**src/rtl/map_ram_arbiter.sv**
```systemverilog
// map_ram_arbiter: shares the single map RAM port among NUM_REQ requesters.
// A two-state FSM takes one command in IDLE and issues it in ISSUE. Winners
// are picked round-robin. Reads return one cycle after issue with a requester
// tag. A saturating counter tracks issued clear (write) commands.
//
// Optional build macro: MAP_ARB_VIDEO_PRIO_EN
//   defined   : requester 0 (video renderer) wins whenever it requests; such a
//               grant leaves the round-robin pointer untouched.
//   undefined : pure round-robin over all requesters.
module map_ram_arbiter #(
  parameter int NUM_REQ = 3,
  parameter int IDW     = $clog2(NUM_REQ)
) (
  input  logic                 i_clk,
  input  logic                 i_rst,
  input  logic [NUM_REQ-1:0]   i_req,
  input  logic [NUM_REQ-1:0]   i_req_write,
  input  logic [NUM_REQ*6-1:0] i_req_x,
  input  logic [NUM_REQ*5-1:0] i_req_y,
  output logic [NUM_REQ-1:0]   o_ack,
  output logic                 o_rvalid,
  output logic [IDW-1:0]       o_rid,
  output logic                 o_rdata,
  output logic                 o_ram_en,
  output logic                 o_ram_write,
  output logic [5:0]           o_ram_tile_x,
  output logic [4:0]           o_ram_tile_y,
  input  logic                 i_ram_tile_value,
  output logic [15:0]          o_clear_count,
  output logic                 o_busy
);

  typedef enum logic [0:0] {
    ST_IDLE  = 1'b0,
    ST_ISSUE = 1'b1
  } state_t;

  state_t               state_r;
  logic [IDW-1:0]       rr_ptr_r;
  logic [IDW-1:0]       grant_id_r;
  logic [NUM_REQ-1:0]   ack_r;
  logic                 ram_en_r;
  logic                 ram_write_r;
  logic [5:0]           ram_x_r;
  logic [4:0]           ram_y_r;
  logic                 busy_r;
  logic                 rvalid_r;
  logic [IDW-1:0]       rid_r;
  logic [15:0]          clear_count_r;

  logic                 any_req_s;
  logic                 rr_found_s;
  logic [IDW-1:0]       rr_win_s;
  logic [IDW-1:0]       rr_next_s;
  logic [IDW-1:0]       win_s;
  logic [IDW-1:0]       ptr_next_s;
  logic [NUM_REQ-1:0]   win_onehot_s;
  logic                 win_write_s;
  logic [5:0]           win_x_s;
  logic [4:0]           win_y_s;
  logic [15:0]          clear_count_next_s;

  assign any_req_s = |i_req;

  // Round-robin search: first requester at or after the pointer, wrapping.
  always_comb begin
    int cand_v;
    int next_v;
    cand_v     = 0;
    next_v     = 0;
    rr_found_s = 1'b0;
    rr_win_s   = '0;
    for (int k = 0; k < NUM_REQ; k++) begin
      cand_v = int'(rr_ptr_r) + k;
      if (cand_v >= NUM_REQ) begin
        cand_v = cand_v - NUM_REQ;
      end else begin
        cand_v = cand_v;
      end
      if (!rr_found_s && i_req[cand_v[IDW-1:0]]) begin
        rr_found_s = 1'b1;
        rr_win_s   = cand_v[IDW-1:0];
      end else begin
        rr_found_s = rr_found_s;
      end
    end
    next_v = int'(rr_win_s) + 1;
    if (next_v >= NUM_REQ) begin
      next_v = 0;
    end else begin
      next_v = next_v;
    end
    rr_next_s = next_v[IDW-1:0];
  end

  // Final winner and pointer update, with optional video-port priority.
  always_comb begin
`ifdef MAP_ARB_VIDEO_PRIO_EN
    if (i_req[0]) begin
      win_s      = '0;
      ptr_next_s = rr_ptr_r;
    end else begin
      win_s      = rr_win_s;
      ptr_next_s = rr_next_s;
    end
`else
    win_s      = rr_win_s;
    ptr_next_s = rr_next_s;
`endif
  end

  // Select the winning requester's command fields and build its ack mask.
  always_comb begin
    win_onehot_s = '0;
    win_write_s  = 1'b0;
    win_x_s      = 6'd0;
    win_y_s      = 5'd0;
    for (int i = 0; i < NUM_REQ; i++) begin
      if (win_s == IDW'(i)) begin
        win_onehot_s[i] = 1'b1;
        win_write_s     = i_req_write[i];
        win_x_s         = i_req_x[6*i +: 6];
        win_y_s         = i_req_y[5*i +: 5];
      end else begin
        win_onehot_s[i] = 1'b0;
      end
    end
  end

  // Control FSM: latch a command in IDLE, present it for one cycle in ISSUE.
  always_ff @(posedge i_clk) begin
    if (i_rst) begin
      state_r     <= ST_IDLE;
      rr_ptr_r    <= '0;
      grant_id_r  <= '0;
      ack_r       <= '0;
      ram_en_r    <= 1'b0;
      ram_write_r <= 1'b0;
      ram_x_r     <= 6'd0;
      ram_y_r     <= 5'd0;
      busy_r      <= 1'b0;
      rvalid_r    <= 1'b0;
      rid_r       <= '0;
    end else begin
      case (state_r)
        ST_IDLE: begin
          rvalid_r <= 1'b0;
          rid_r    <= '0;
          if (any_req_s) begin
            state_r     <= ST_ISSUE;
            rr_ptr_r    <= ptr_next_s;
            grant_id_r  <= win_s;
            ack_r       <= win_onehot_s;
            ram_en_r    <= 1'b1;
            ram_write_r <= win_write_s;
            ram_x_r     <= win_x_s;
            ram_y_r     <= win_y_s;
            busy_r      <= 1'b1;
          end else begin
            state_r     <= ST_IDLE;
            ack_r       <= '0;
            ram_en_r    <= 1'b0;
            ram_write_r <= 1'b0;
            ram_x_r     <= 6'd0;
            ram_y_r     <= 5'd0;
            busy_r      <= 1'b0;
          end
        end
        ST_ISSUE: begin
          // The RAM read output is valid the cycle after a read is issued.
          state_r     <= ST_IDLE;
          ack_r       <= '0;
          ram_en_r    <= 1'b0;
          ram_write_r <= 1'b0;
          ram_x_r     <= 6'd0;
          ram_y_r     <= 5'd0;
          busy_r      <= 1'b0;
          rvalid_r    <= ~ram_write_r;
          rid_r       <= ram_write_r ? '0 : grant_id_r;
        end
        default: begin
          state_r     <= ST_IDLE;
          ack_r       <= '0;
          ram_en_r    <= 1'b0;
          ram_write_r <= 1'b0;
          ram_x_r     <= 6'd0;
          ram_y_r     <= 5'd0;
          busy_r      <= 1'b0;
          rvalid_r    <= 1'b0;
          rid_r       <= '0;
        end
      endcase
    end
  end

  // Saturating increment for every write presented during ISSUE.
  always_comb begin
    if ((state_r == ST_ISSUE) && ram_write_r && (clear_count_r != 16'hFFFF)) begin
      clear_count_next_s = clear_count_r + 16'd1;
    end else begin
      clear_count_next_s = clear_count_r;
    end
  end

  // Clear-count register.
  always_ff @(posedge i_clk) begin
    if (i_rst) begin
      clear_count_r <= 16'd0;
    end else begin
      clear_count_r <= clear_count_next_s;
    end
  end

  assign o_ack         = ack_r;
  assign o_rvalid      = rvalid_r;
  assign o_rid         = rid_r;
  // Read data comes straight from the RAM's registered output, gated by valid.
  assign o_rdata       = rvalid_r & i_ram_tile_value;
  assign o_ram_en      = ram_en_r;
  assign o_ram_write   = ram_write_r;
  assign o_ram_tile_x  = ram_x_r;
  assign o_ram_tile_y  = ram_y_r;
  assign o_clear_count = clear_count_r;
  assign o_busy        = busy_r;

endmodule

```
**config.mk**
```make
export PLATFORM = ihp-sg13g2
export DESIGN_NAME = map_ram_arbiter
export DESIGN_NICKNAME = d
export VERILOG_FILES = /design/src/rtl/map_ram_arbiter.sv
export SDC_FILE = /design/constraint.sdc
export NUM_CORES = 1
export LEC_CHECK = 0
export BUFFER_PORTS_ARGS = -buffer_cell sg13g2_buf_4
export CORE_ASPECT_RATIO = 1.75
export CORE_MARGIN = 24
export CORE_UTILIZATION = 40
export DETAILED_ROUTE_END_ITERATION = 12
export HOLD_SLACK_MARGIN = 0.06
export PLACE_DENSITY = 0.73
export RECOVER_POWER = 50
export SYNTH_ARGS = -nofsm -noshare
export SYNTH_HDL_FRONTEND = slang
export SYNTH_SLANG_ARGS = --single-unit
```
**constraint.sdc**
```tcl
create_clock -name i_clk -period 1.6 [get_ports i_clk]
set_clock_uncertainty 0.1 [all_clocks]
set_input_delay 0.08 -clock i_clk [delete_from_list [all_inputs] [get_ports i_clk]]
set_output_delay 0.08 -clock i_clk [all_outputs]
set_load 0.05 [all_outputs]
```
**ihp-sg13g2_excerpts/config.mk**
```make
# Excerpt of ihp-sg13g2/config.mk
# A value set with ?= is a default, which the design's own settings replace.
export DONT_USE_CELLS += \
sg13g2_lgcp_1 \
sg13g2_sighold \
sg13g2_slgcp_1 \
sg13g2_dfrbp_2
export MIN_ROUTING_LAYER    ?= Metal2
export MAX_ROUTING_LAYER    ?= Metal5
```
**ihp-sg13g2_excerpts/tech.lef**
```lef
# Excerpt of ihp-sg13g2/lef/sg13g2_tech.lef
LAYER Metal1
  TYPE ROUTING ;
  DIRECTION HORIZONTAL ;
  PITCH 0.42 ;
  WIDTH 0.16 ;
END Metal1
LAYER Metal2
  TYPE ROUTING ;
  DIRECTION VERTICAL ;
  PITCH 0.48 ;
  WIDTH 0.20 ;
END Metal2
LAYER Metal3
  TYPE ROUTING ;
  DIRECTION HORIZONTAL ;
  PITCH 0.42 ;
  WIDTH 0.20 ;
END Metal3
LAYER Metal4
  TYPE ROUTING ;
  DIRECTION VERTICAL ;
  PITCH 0.48 ;
  WIDTH 0.20 ;
END Metal4
LAYER Metal5
  TYPE ROUTING ;
  DIRECTION HORIZONTAL ;
  PITCH 0.42 ;
  WIDTH 0.20 ;
END Metal5
# Excerpt of ihp-sg13g2/lef/sg13g2_stdcell.lef
SITE CoreSite
  CLASS CORE ;
  SIZE 0.48 BY 3.78 ;
END CoreSite
```
**ihp-sg13g2_excerpts/setRC.tcl**
```tcl
# Excerpt of ihp-sg13g2/setRC.tcl
# Resistance in kohm and capacitance in pF, per um of wire. Final timing uses extracted values instead.
set_layer_rc -layer Metal2 -resistance 2.53519E-03 -capacitance 1.69121E-04
set_layer_rc -layer Metal3 -resistance 1.54329E-03 -capacitance 1.82832E-04
set_layer_rc -layer Metal4 -resistance 6.31424E-04 -capacitance 1.66454E-04
set_layer_rc -layer Metal5 -resistance 6.84051E-04 -capacitance 8.57431E-05
set_wire_rc -signal -resistance 2.07259E-03 -capacitance 1.73072E-04
set_wire_rc -clock -resistance 2.48603E-03 -capacitance 1.44812E-04
```
**ihp-sg13g2_excerpts/cells.lib**
```liberty
/* Excerpt of the cell library that the flow read, with its values unchanged. Cells: for some kinds
   of gate, the type with the most instances after synthesis of run 1. It also covers part of the
   worst setup path after synthesis of run 1. Some of that path's arcs have their delay table, in
   full. Everything else is left out. */
/* ihp-sg13g2/lib/sg13g2_stdcell_typ_1p20V_25C.lib */
library (sg13g2_stdcell_typ_1p20V_25C) {
  delay_model : table_lookup;
  capacitive_load_unit (1,pf);
  leakage_power_unit : "1pW";
  time_unit : "1ns";
  voltage_unit : "1V";
  nom_temperature : 25;
  nom_voltage : 1.2;
  operating_conditions (sg13g2_stdcell_typ_1p20V_25C) {
    process : 1;
    temperature : 25;
    voltage : 1.2;
  }
  lu_table_template (TIMING_DELAY_7x7ds1) {
    variable_1 : input_net_transition;
    variable_2 : total_output_net_capacitance;
  }
  cell (sg13g2_a21oi_1) {
    area : 9.072;
    cell_leakage_power : 114.477;
    pin (Y) {
      direction : "output";
      function : "!((A1*A2)+B1)";
    }
    pin (A1) {
      direction : "input";
      capacitance : 0.00301392;
    }
    pin (A2) {
      direction : "input";
      capacitance : 0.00304949;
    }
    pin (B1) {
      direction : "input";
      capacitance : 0.00287829;
    }
  }
  cell (sg13g2_dfrbpq_1) {
    area : 48.9888;
    cell_leakage_power : 510.516;
    pin (Q) {
      direction : "output";
      function : "IQ";
    }
    pin (CLK) {
      direction : "input";
      capacitance : 0.00276968;
    }
    pin (D) {
      direction : "input";
      capacitance : 0.00141962;
    }
    pin (RESET_B) {
      direction : "input";
      capacitance : 0.00508666;
    }
    ff (IQ,IQN) {
      clear : "RESET_B'";
      clocked_on : "CLK";
      next_state : "D";
    }
  }
  cell (sg13g2_inv_1) {
    area : 5.4432;
    cell_leakage_power : 63.0032;
    pin (Y) {
      direction : "output";
      function : "!(A)";
    }
    pin (A) {
      direction : "input";
      capacitance : 0.00286745;
    }
  }
  cell (sg13g2_nand2_1) {
    area : 7.2576;
    cell_leakage_power : 81.2456;
    pin (Y) {
      direction : "output";
      function : "!(A*B)";
    }
    pin (A) {
      direction : "input";
      capacitance : 0.00288593;
    }
    pin (B) {
      direction : "input";
      capacitance : 0.00297812;
    }
  }
  cell (sg13g2_nand4_1) {
    area : 10.8864;
    pin (Y) {
      direction : "output";
      function : "!(A*B*C*D)";
      timing () {
        related_pin : "C";
        timing_sense : negative_unate;
        timing_type : combinational;
        cell_fall (TIMING_DELAY_7x7ds1) {
          index_1 ("0.0186, 0.0966, 0.174, 0.3294, 0.6408, 1.263, 2.5074");
          index_2 ("0.001, 0.0234, 0.039, 0.0648, 0.108, 0.18, 0.3");
          values ( \
            "0.0791897, 0.257114, 0.379621, 0.581898, 0.920276, 1.48483, 2.42468", \
            "0.10484, 0.287102, 0.410026, 0.612881, 0.951772, 1.51633, 2.45636", \
            "0.122763, 0.31317, 0.436788, 0.639716, 0.978718, 1.5433, 2.48382", \
            "0.149237, 0.359991, 0.487556, 0.692292, 1.03187, 1.59691, 2.53813", \
            "0.184844, 0.43981, 0.57861, 0.793643, 1.13878, 1.70466, 2.64554", \
            "0.231357, 0.56474, 0.728882, 0.968928, 1.3381, 1.91894, 2.86522", \
            "0.305536, 0.750595, 0.96008, 1.24848, 1.67121, 2.30329, 3.28792" \
          );
        }
      }
    }
    pin (A) {
      direction : "input";
      capacitance : 0.00287103;
    }
    pin (B) {
      direction : "input";
      capacitance : 0.00301034;
    }
    pin (C) {
      direction : "input";
      capacitance : 0.00302907;
    }
    pin (D) {
      direction : "input";
      capacitance : 0.00299934;
    }
  }
  cell (sg13g2_nor2_1) {
    area : 7.2576;
    cell_leakage_power : 82.9235;
    pin (Y) {
      direction : "output";
      function : "!(A+B)";
    }
    pin (A) {
      direction : "input";
      capacitance : 0.00304068;
    }
    pin (B) {
      direction : "input";
      capacitance : 0.00291906;
    }
  }
  cell (sg13g2_nor3_1) {
    area : 9.072;
    pin (Y) {
      direction : "output";
      function : "!(A+B+C)";
      timing () {
        related_pin : "C";
        timing_sense : negative_unate;
        timing_type : combinational;
        cell_fall (TIMING_DELAY_7x7ds1) {
          index_1 ("0.0186, 0.0966, 0.174, 0.3294, 0.6408, 1.263, 2.5074");
          index_2 ("0.001, 0.0234, 0.039, 0.0648, 0.108, 0.18, 0.3");
          values ( \
            "0.0238641, 0.073307, 0.106512, 0.161756, 0.253213, 0.406276, 0.661392", \
            "0.0474234, 0.119443, 0.155677, 0.211543, 0.303687, 0.456569, 0.71159", \
            "0.0598103, 0.153787, 0.196343, 0.257812, 0.352501, 0.50582, 0.760773", \
            "0.0751983, 0.2049, 0.259877, 0.334762, 0.441658, 0.601925, 0.857949", \
            "0.0941247, 0.279164, 0.354322, 0.453758, 0.587643, 0.774778, 1.05012", \
            "0.113784, 0.379457, 0.488376, 0.625412, 0.808695, 1.04882, 1.38001", \
            "0.127289, 0.50184, 0.662337, 0.86494, 1.12072, 1.45502, 1.88945" \
          );
        }
      }
    }
    pin (A) {
      direction : "input";
      capacitance : 0.00301098;
    }
    pin (B) {
      direction : "input";
      capacitance : 0.00302226;
    }
    pin (C) {
      direction : "input";
      capacitance : 0.00289876;
    }
  }
}
```
**The excerpt's cells in the synthesized netlist of run 1**

Cells by type:

| cell type | count | area (um^2) |
|---|---|---|
| dfrbpq_1 | 38 | 1861.6 |
| a21oi_1 | 23 | 208.7 |
| nand2_1 | 18 | 130.6 |
| nor2_1 | 14 | 101.6 |
| inv_1 | 11 | 59.9 |
| nor3_1 | 10 | 90.7 |
| nand4_1 | 3 | 32.7 |
| other types (19) | 69 | 747.1 |
| all cells | 186 | 3232.8 |

**Worst setup path after synthesis of run 1, arc by arc**

No wires, ideal clock.

- Path type: flip-flop to flip-flop
- Clock arrival at the launching flip-flop: 0.0000 ns

Arc by arc:

| cell type | arc | transitions | input slew (ns) | fanout | output load (pF) | arc delay (ns) |
|---|---|---|---|---|---|---|
| dfrbpq_1 | CLK->Q | rise->rise | 0.0000 | 9 | 0.0739 | 0.3530 |
| nand4_1 | C->Y | rise->fall | 0.3057 | 3 | 0.0110 | 0.2381 |
| or2_1 | A->X | fall->fall | 0.1848 | 1 | 0.0036 | 0.1523 |
| buf_4 | A->X | fall->fall | 0.0329 | 6 | 0.0210 | 0.0832 |
| nor4_2 | A->Y | fall->rise | 0.0314 | 5 | 0.0143 | 0.1952 |
| and4_1 | D->X | rise->rise | 0.1964 | 1 | 0.0030 | 0.2002 |
| nor3_1 | C->Y | rise->fall | 0.0452 | 1 | 0.0014 | 0.0330 |

- Data arrival time: 1.2550 ns
- Required time: 1.3754 ns
- Path slack: 0.1204 ns

==> summary.txt, run 1 <==
Pwr
  • Worst VDD drop: 4050 uV
  • PwrDens: 402 mW/mm2
  • Leak pwr: 195 nW

Logic synthesis
  • Synth Warn #: 1
  • Synth Register Bits: 38
  • Share of the synthesized area in the top cell type: 0.576
  • Syn Area/Cell: 17.4 um2
  • Part of the Yosys area used for sequential elements: 0.576
  • Biggest area consumer among synthesized cells: dfrbpq_1
  • Synthesized instance count: 186
  • Ranking of synthesized cells by area: dfrbpq_1, a21oi_1, nand2_1
  • Synth cell types: 26
  • Mapped cell area: 0.00323 mm2

Die
  • Width of the chip: 116 um
  • Die Ht: 167 um
  • Starting Density: 0.421
  • Rows: 30
  • IO Count: 79
  • Die ar.: 0.0194 mm2
  • Core area: 0.00767 mm2
  • # Taps: 0

Job
  • Max Cap Viol: 0

STA
  • # setup viols final: 0
  • Min Tclk post-route: 1.50 ns
  • Slew Viols, Final: 0
  • Slew at the pin with the worst max-slew slack: 0.376 ns
  • Slew margin rel.: 0.850
  • Final Hold Viols: 0
  • Final setup TNS: 0 ns
  • Tcrit/Tclk final: 0.937
  • RSZ-0062 raised after global routing: false
  • Max-fanout violation count: 0
  • Fmax achieved: 0.667 GHz
  • Post-layout worst setup margin: 0.101 ns

Detailed routing
  • Routed length per placed instance: 23.7 um
  • Routed via count: 1,749
  • Final Routed Wirelength: 8220 um
  • Drt first pass iters: 4
  • Antenna Nets Post-Route: 0
  • Residual DRC count: 0
  • Vias per cell: 5.04
  • DR iter-0 viols: 123

Global routing
  • First-pass GRT wire length: 12,300 um
  • Initial antenna violation count: 0
  • Total congestion overflow: 0
  • GRT Total Usage: 0.0600
  • Largest net degree at the start of global routing: 9
  • Vias in the first global route: 1,695

Clock tree
  • Clock Tree Buf Depth: 2
  • Sink Count: 38
  • CTS tree: done
  • Clk slew on worst S/H paths: 0.04 ns
  • Insertion delay to the later sink of the worst-skew pair: 0.23 ns
  • Clock Root Buffer: buf_4
  • # H-tree levels: 3
  • CTS Buf Count: 9

Min path
  • WHS Endpoint: grant_id_r[0]$_SDFFE_PP0P_
  • Hold depth: 4
  • Min-Delay Path Class: primary input to register
  • Hold path startpoint: i_req[1]

Outcome
  • Status: finished clean

Cells and area
  • Share of layout cells above drive strength 1: 0.167
  • Nets: 389
  • Area delta synth->final: 56.8%
  • # diodes: 0

Placed design
  • GP Congestion: 0.527
  • I/O Buffers: 78
  • Dpl ws: 0.194 ns
  • Final HPWL DP: 6340 um

Critical path
  • Buf/Inv on CP: 2
  • RR Endpoint: o_ram_write$_SDFF_PP0_
  • R2r setup slk: 0.10 ns
  • Kind of critical path: register to register
  • Slowest cell on crit path: dlygate4sd3_1
  • Reg2Reg Launch Point: grant_id_r[0]$_SDFFE_PP0P_
  • Largest delay share family, worst path: buffers and inverters
  • Worst R2R Path Depth: 7
  • Crit path top cell by count: a21oi_1
  • CP Launch Type: register
  • WP data arrival: 1.51 ns
  • CP Capture Type: register
  • Worst-path maximum fanout: 6
  • Max stage delay on crit path: 0.38 ns
  • Crit path cell chain: nand2b_1 > a21o_1 > a21oi_1 > buf_2 > a22oi_1 > a21oi_1 > dlygate4sd3_1
  • Worst path required time: 1.61 ns
==> flip-flops by register name, indices dropped and copies added, names as in the netlist <==
signal and count:
grant_id_r 2, o_ack 3, o_busy 1, o_clear_count 16, o_ram_tile_x 6, o_ram_tile_y 5, o_ram_write 1, o_rid 2
o_rvalid 1, rr_ptr_r 1
==> placed cells by master, fill, tap and decap left out <==
cell | netlist | routed
buf_4 | 1 | 52
buf_1 | 8 | 45
tiehi | 1 | 38
dfrbpq_1 | 38 | 37
dlygate4sd3_1 | 0 | 33
a21oi_1 | 23 | 23
nand2_1 | 18 | 18
nor2_1 | 14 | 14
inv_1 | 11 | 13
a22oi_1 | 12 | 12
nor3_1 | 10 | 10
nor2b_1 | 7 | 7
nand3_1 | 6 | 6
o21ai_1 | 6 | 6
xnor2_1 | 5 | 5
and2_1 | 4 | 4
and3_1 | 4 | 4
nand4_1 | 3 | 3
nor4_2 | 3 | 3
nand2b_1 | 3 | 3
or2_1 | 2 | 2
a21o_1 | 2 | 2
xor2_1 | 1 | 1
nor4_1 | 1 | 1
nand3b_1 | 1 | 1
nor3_2 | 1 | 1
and4_1 | 1 | 1
buf_2 | 0 | 1
dfrbpq_2 | 0 | 1
==> worst min-delay path, stage by stage <==
cell and delay (ns):
buf_4 0.07, and3_1 0.15, a21oi_1 0.11, nor2_1 0.03
==> power breakdown <==
part | total [mW] | switching (mW) | internal [mW]
registers | 1.34 | 0.00981 | 1.33
logic | 0.283 | 0.147 | 0.137
clock network | 0.419 | 0.209 | 0.210
total | 2.04 | 0.366 | 1.67
==> per-stage QoR <==
stage               total power [mW]  hold WS [ns]  utilization  instance area [um2]  std cells
finish                          2.04         0.148        0.661                 5070        347
global route                    2.12         0.154        0.661                 5070        347
CTS                             2.08         0.131        0.692                 5310        346
detailed placement              1.60         0.131        0.604                 4630        302
global placement                1.60         0.130        0.604                 4630        302
floorplan                       1.48        0.0898            -                 3500        223
==> timing repair <==
action	4_1_cts	5_1_grt
hold buffers	33	0
resized for setup	0	2
setup buffers	0	1
setup endpoints to repair	0	3
hold endpoints to repair	25	0
==> synth_stat cells <==
| library cell | count |
|---|---|
| a21o_1 | 2 |
| a21oi_1 | 23 |
| a22oi_1 | 12 |
| and2_1 | 4 |
| and3_1 | 4 |
| and4_1 | 1 |
| buf_1 | 8 |
| buf_4 | 1 |
| dfrbpq_1 | 38 |
| inv_1 | 11 |
| nand2_1 | 18 |
| nand2b_1 | 3 |
| nand3_1 | 6 |
| nand3b_1 | 1 |
| nand4_1 | 3 |
| nor2_1 | 14 |
| nor2b_1 | 7 |
| nor3_1 | 10 |
| nor3_2 | 1 |
| nor4_1 | 1 |
| nor4_2 | 3 |
| o21ai_1 | 6 |
| or2_1 | 2 |
| tiehi | 1 |
| xnor2_1 | 5 |
| xor2_1 | 1 |
==> how the worst max path moves through the flow <==
stage | startpoint | to | slack, ns | cells after the start
after global placement | o_clear_count[6]$_SDFFE_PP0P_ | o_clear_count[0]$_SDFFE_PP0P_ | 0.25 | 5
final | grant_id_r[0]$_SDFFE_PP0P_ | o_ram_write$_SDFF_PP0_ | 0.10 | 7
after floorplan | o_busy$_SDFF_PP0_ | o_clear_count[14]$_SDFFE_PP0P_ | 0.12 | 6
after CTS | grant_id_r[0]$_SDFFE_PP0P_ | o_ram_write$_SDFF_PP0_ | 0.06 | 7
after global routing | grant_id_r[0]$_SDFFE_PP0P_ | o_ram_write$_SDFF_PP0_ | 0.006 | 7
after detailed placement | o_clear_count[5]$_SDFFE_PP0P_ | o_clear_count[0]$_SDFFE_PP0P_ | 0.19 | 5
==> cells by family after synthesis <==
kind of cell / Yosys count / synth area share
flops: 38 / 0.576
other cells: 1 / 0.00224
buf+inv: 20 / 0.0410
xor+xnor: 6 / 0.0269
simple gates: 78 / 0.224
compound gates: 43 / 0.130
==> layer usage <==
metal   track usage  share of wire  wire length (um)  up-vias
Metal4     0.000479          0.012                99        2
Metal3       0.0770           0.38              3160       29
Metal1            -              -                 -      955
Metal5            0              0                 0        -
Metal2        0.175           0.60              4960      763
==> cell type report <==
class | instances | area (um2)
multi-input cells | 127 | 1230
inverters | 11 | 59.9
fillers | 391 | 2600
clock inverters | 2 | 10.9
clock buffers | 9 | 131
tie cells | 38 | 276
repair buffers | 122 | 1500
flip-flops and latches | 38 | 1860
(Power assumes the default switching activity.)
==> run 2, diff against run 1 <==
--- a/config.mk
+++ b/config.mk
@@ -5,14 +5,15 @@
 export SDC_FILE = /design/constraint.sdc
 export NUM_CORES = 1
 export LEC_CHECK = 0
-export BUFFER_PORTS_ARGS = -buffer_cell sg13g2_buf_4
+export BUFFER_PORTS_ARGS = -buffer_cell sg13g2_buf_2
 export CORE_ASPECT_RATIO = 1.75
-export CORE_MARGIN = 24
+export CORE_MARGIN = 25
 export CORE_UTILIZATION = 40
 export DETAILED_ROUTE_END_ITERATION = 12
 export HOLD_SLACK_MARGIN = 0.06
 export PLACE_DENSITY = 0.73
 export RECOVER_POWER = 50
+export SKIP_LAST_GASP = 1
 export SYNTH_ARGS = -nofsm -noshare
 export SYNTH_HDL_FRONTEND = slang
 export SYNTH_SLANG_ARGS = --single-unit
==> run 2 against run 1 <==
Against the previous run:
- clock power barely moved
- critical path depth decreased by 1
- total power down 1.2%
- cell count unchanged
- utilization decreased by 4.6 points
- wire length grew 4.9%
- worst hold slack got worse by 0.065 ns
- cell area is 4.6% lower
- largest power group unchanged
- critical endpoint is now o_ram_tile_x[0]$_SDFF_PP0_
==> summary.txt, run 2 (synthesized netlist as in run 1, its figures left out) <==
Outcome
  • Status: finished clean (unchanged)

Critical path
  • Worst path required time: 1.61 ns (about the same)
  • Worst-path maximum fanout: 8 (was 6)
  • Slowest cell on crit path: dlygate4sd3_1 (unchanged)
  • CP Launch Type: register (unchanged)
  • Max stage delay on crit path: 0.40 ns (was 0.38 ns)
  • R2r setup slk: 0.11 ns (was 0.10 ns)
  • Crit path top cell by count: buf_1 (was a21oi_1)
  • Crit path cell chain: buf_1 > nor2_1 > nand2_1 > buf_1 > a21oi_1 > dlygate4sd3_1 (was nand2b_1 > a21o_1 > a21oi_1 > buf_2 > a22oi_1 > a21oi_1 > dlygate4sd3_1)
  • CP Capture Type: register (unchanged)
  • WP data arrival: 1.50 ns (was 1.51 ns)
  • Crit path launch: o_busy$_SDFF_PP0_ (was grant_id_r[0]$_SDFFE_PP0P_)
  • Reg2Reg Launch Point: o_busy$_SDFF_PP0_ (was grant_id_r[0]$_SDFFE_PP0P_)
  • Kind of critical path: register to register (unchanged)

Pwr
  • PwrDens: 417 mW/mm2 (was 402 mW/mm2)
  • Leak pwr: 213 nW (was 195 nW)
  • Worst VDD drop: 2910 uV (was 4050 uV)

Cells and area
  • Nets: 389 (unchanged)
  • Commonest non-fill, non-tap cell in the layout: buf_1 (was buf_4)
  • Share of layout cells above drive strength 1: 0.164 (was 0.167)
  • Filler Cell Count: 446 (was 391)
  • Fin cells: 347 (unchanged)
  • Final instance area: 0.00484 mm2 (was 0.00507 mm2)
  • Area delta synth->final: 49.7% (was 56.8%)
  • # diodes: 0 (unchanged)
  • Max FFs per register: 16 (unchanged)
  • Commonest cells after routing, fill and taps aside: buf_1, buf_2, dfrbpq_1, tiehi, dlygate4sd3_1 (was buf_4, buf_1, tiehi)

Die
  • Starting Density: 0.411 (was 0.421)
  • Die ar.: 0.0199 mm2 (was 0.0194 mm2)
  • # Taps: 0 (unchanged)
  • Die Ht: 169 um (was 167 um)
  • IO Count: 79 (unchanged)
  • Width of the chip: 118 um (was 116 um)
  • Core area: 0.00787 mm2 (was 0.00767 mm2)
  • Rows: 31 (was 30)

Global routing
  • Vias in the first global route: 1,689 (was 1,695)
  • Largest net degree at the start of global routing: 9 (unchanged)
  • First-pass GRT wire length: 12,800 um (was 12,300 um)
  • Initial antenna violation count: 0 (unchanged)
  • Total congestion overflow: 0 (unchanged)
  • GRT Total Usage: 0.0620 (was 0.0600)

Placed design
  • Dpl cells: 302 (unchanged)
  • I/O Buffers: 78 (unchanged)
  • Dpl ws: 0.215 ns (was 0.194 ns)
  • Area post-placement: 0.00421 mm2 (was 0.00463 mm2)
  • GP Congestion: 0.527 (about the same)
  • Final HPWL DP: 6590 um (was 6340 um)

Detailed routing
  • Drt first pass iters: 4 (unchanged)
  • Max layer used: Metal5
  • Residual DRC count: 0 (unchanged)
  • Final Routed Wirelength: 8620 um (was 8220 um)
  • Vias per cell: 5.18 (was 5.04)
  • Routed length per placed instance: 24.8 um (was 23.7 um)
  • DR WL Metal4: 346 um (was 99 um)
  • Routed via count: 1,799 (was 1,749)
  • Metal3 wire length: 2940 um (was 3160 um)
  • DR iter-0 viols: 145 (was 123)
  • Antenna Nets Post-Route: 0 (unchanged)
  • Wire length on Metal2: 5320 um (was 4960 um)

Clock tree
  • CTS tree: done (unchanged)
  • CTS Buf Count: 9 (unchanged)
  • Sink Count: 38 (unchanged)
  • Clock Tree Buf Depth: 2 (unchanged)
  • Clock Root Buffer: buf_4 (unchanged)
  • # H-tree levels: 3 (unchanged)
  • Clk slew on worst S/H paths: 0.04 ns (about the same)
  • Insertion delay to the later sink of the worst-skew pair: 0.23 ns (about the same)

STA
  • Final Hold Viols: 0 (unchanged)
  • Fin Hold WS: 0.0825 ns (was 0.148 ns)
  • Min Tclk post-route: 1.49 ns (was 1.50 ns)
  • Fmax achieved: 0.672 GHz (was 0.667 GHz)
  • Slew margin rel.: 0.829 (was 0.850)
  • RSZ-0062 raised after global routing: false (unchanged)
  • Slew Viols, Final: 0 (unchanged)
  • Post-layout worst setup margin: 0.112 ns (was 0.101 ns)
  • Slew at the pin with the worst max-slew slack: 0.430 ns (was 0.376 ns)
  • # setup viols final: 0 (unchanged)
  • Max-fanout violation count: 0 (unchanged)
  • Tcrit/Tclk final: 0.930 (was 0.937)
  • Final setup TNS: 0 ns (unchanged)

Job
  • Max Cap Viol: 0 (unchanged)

Min path
  • Min-Delay Path Class: primary input to register (unchanged)
  • Hold path startpoint: i_req[2] (was i_req[1])
==> run 2: what timing repair did <==
action / in CTS / in global routing
gates resized for setup: 0 / 2
hold buffers: 33 / 0
endpoints found under the hold margin: 18 / 0
endpoints found under the setup margin: 0 / 4
setup buffers: 0 / 1
==> run 2: path summary, 6_finish.rpt <==
| kind | endpoint | cells past startpoint |
|---|---|---|
| max | o_ram_tile_x[0]$_SDFF_PP0_ | 6 |
| min | grant_id_r[1]$_SDFFE_PP0P_ | 4 |
| max reg2reg | o_ram_tile_x[0]$_SDFF_PP0_ | 6 |
| min reg2reg | o_rid[1]$_SDFF_PP0_ | 1 |
==> run 2: through the flow <==
stage	utilization	total power [mW]
global route	0.615	2.09
finish	0.615	2.02
global placement	0.535	1.56
detailed placement	0.535	1.57
floorplan	-	1.48
CTS	0.621	2.04
==> run 2: layer usage <==
layer,track usage,vias up
Metal4,0.00213,2
Metal3,0.0730,62
Metal2,0.187,778
Metal1,-,957
Metal5,0,-
==> run 2: critical path: cells and delay by family (launching register included) <==
kind | cells | cell delay [ns]
buf+inv | 3 | 0.71
simple gates | 2 | 0.27
flops | 1 | 0.18
compound gates | 1 | 0.11
==> run 2: power by group <==
part	switching [mW]	internal [mW]
sequential	0.00957	1.33
combinational	0.148	0.113
clock	0.208	0.210
==> run 2: final cells by class <==
type / count / area, um2 / area share
Tie cell: 38 / 276 / 0.0570
Timing Repair Buffer: 122 / 1260 / 0.261
Clock buffer: 9 / 131 / 0.0270
Inverter: 11 / 59.9 / 0.0124
Sequential cell: 38 / 1860 / 0.385
Multi-Input combinational cell: 127 / 1240 / 0.256
Clock inverter: 2 / 10.9 / 0.00225
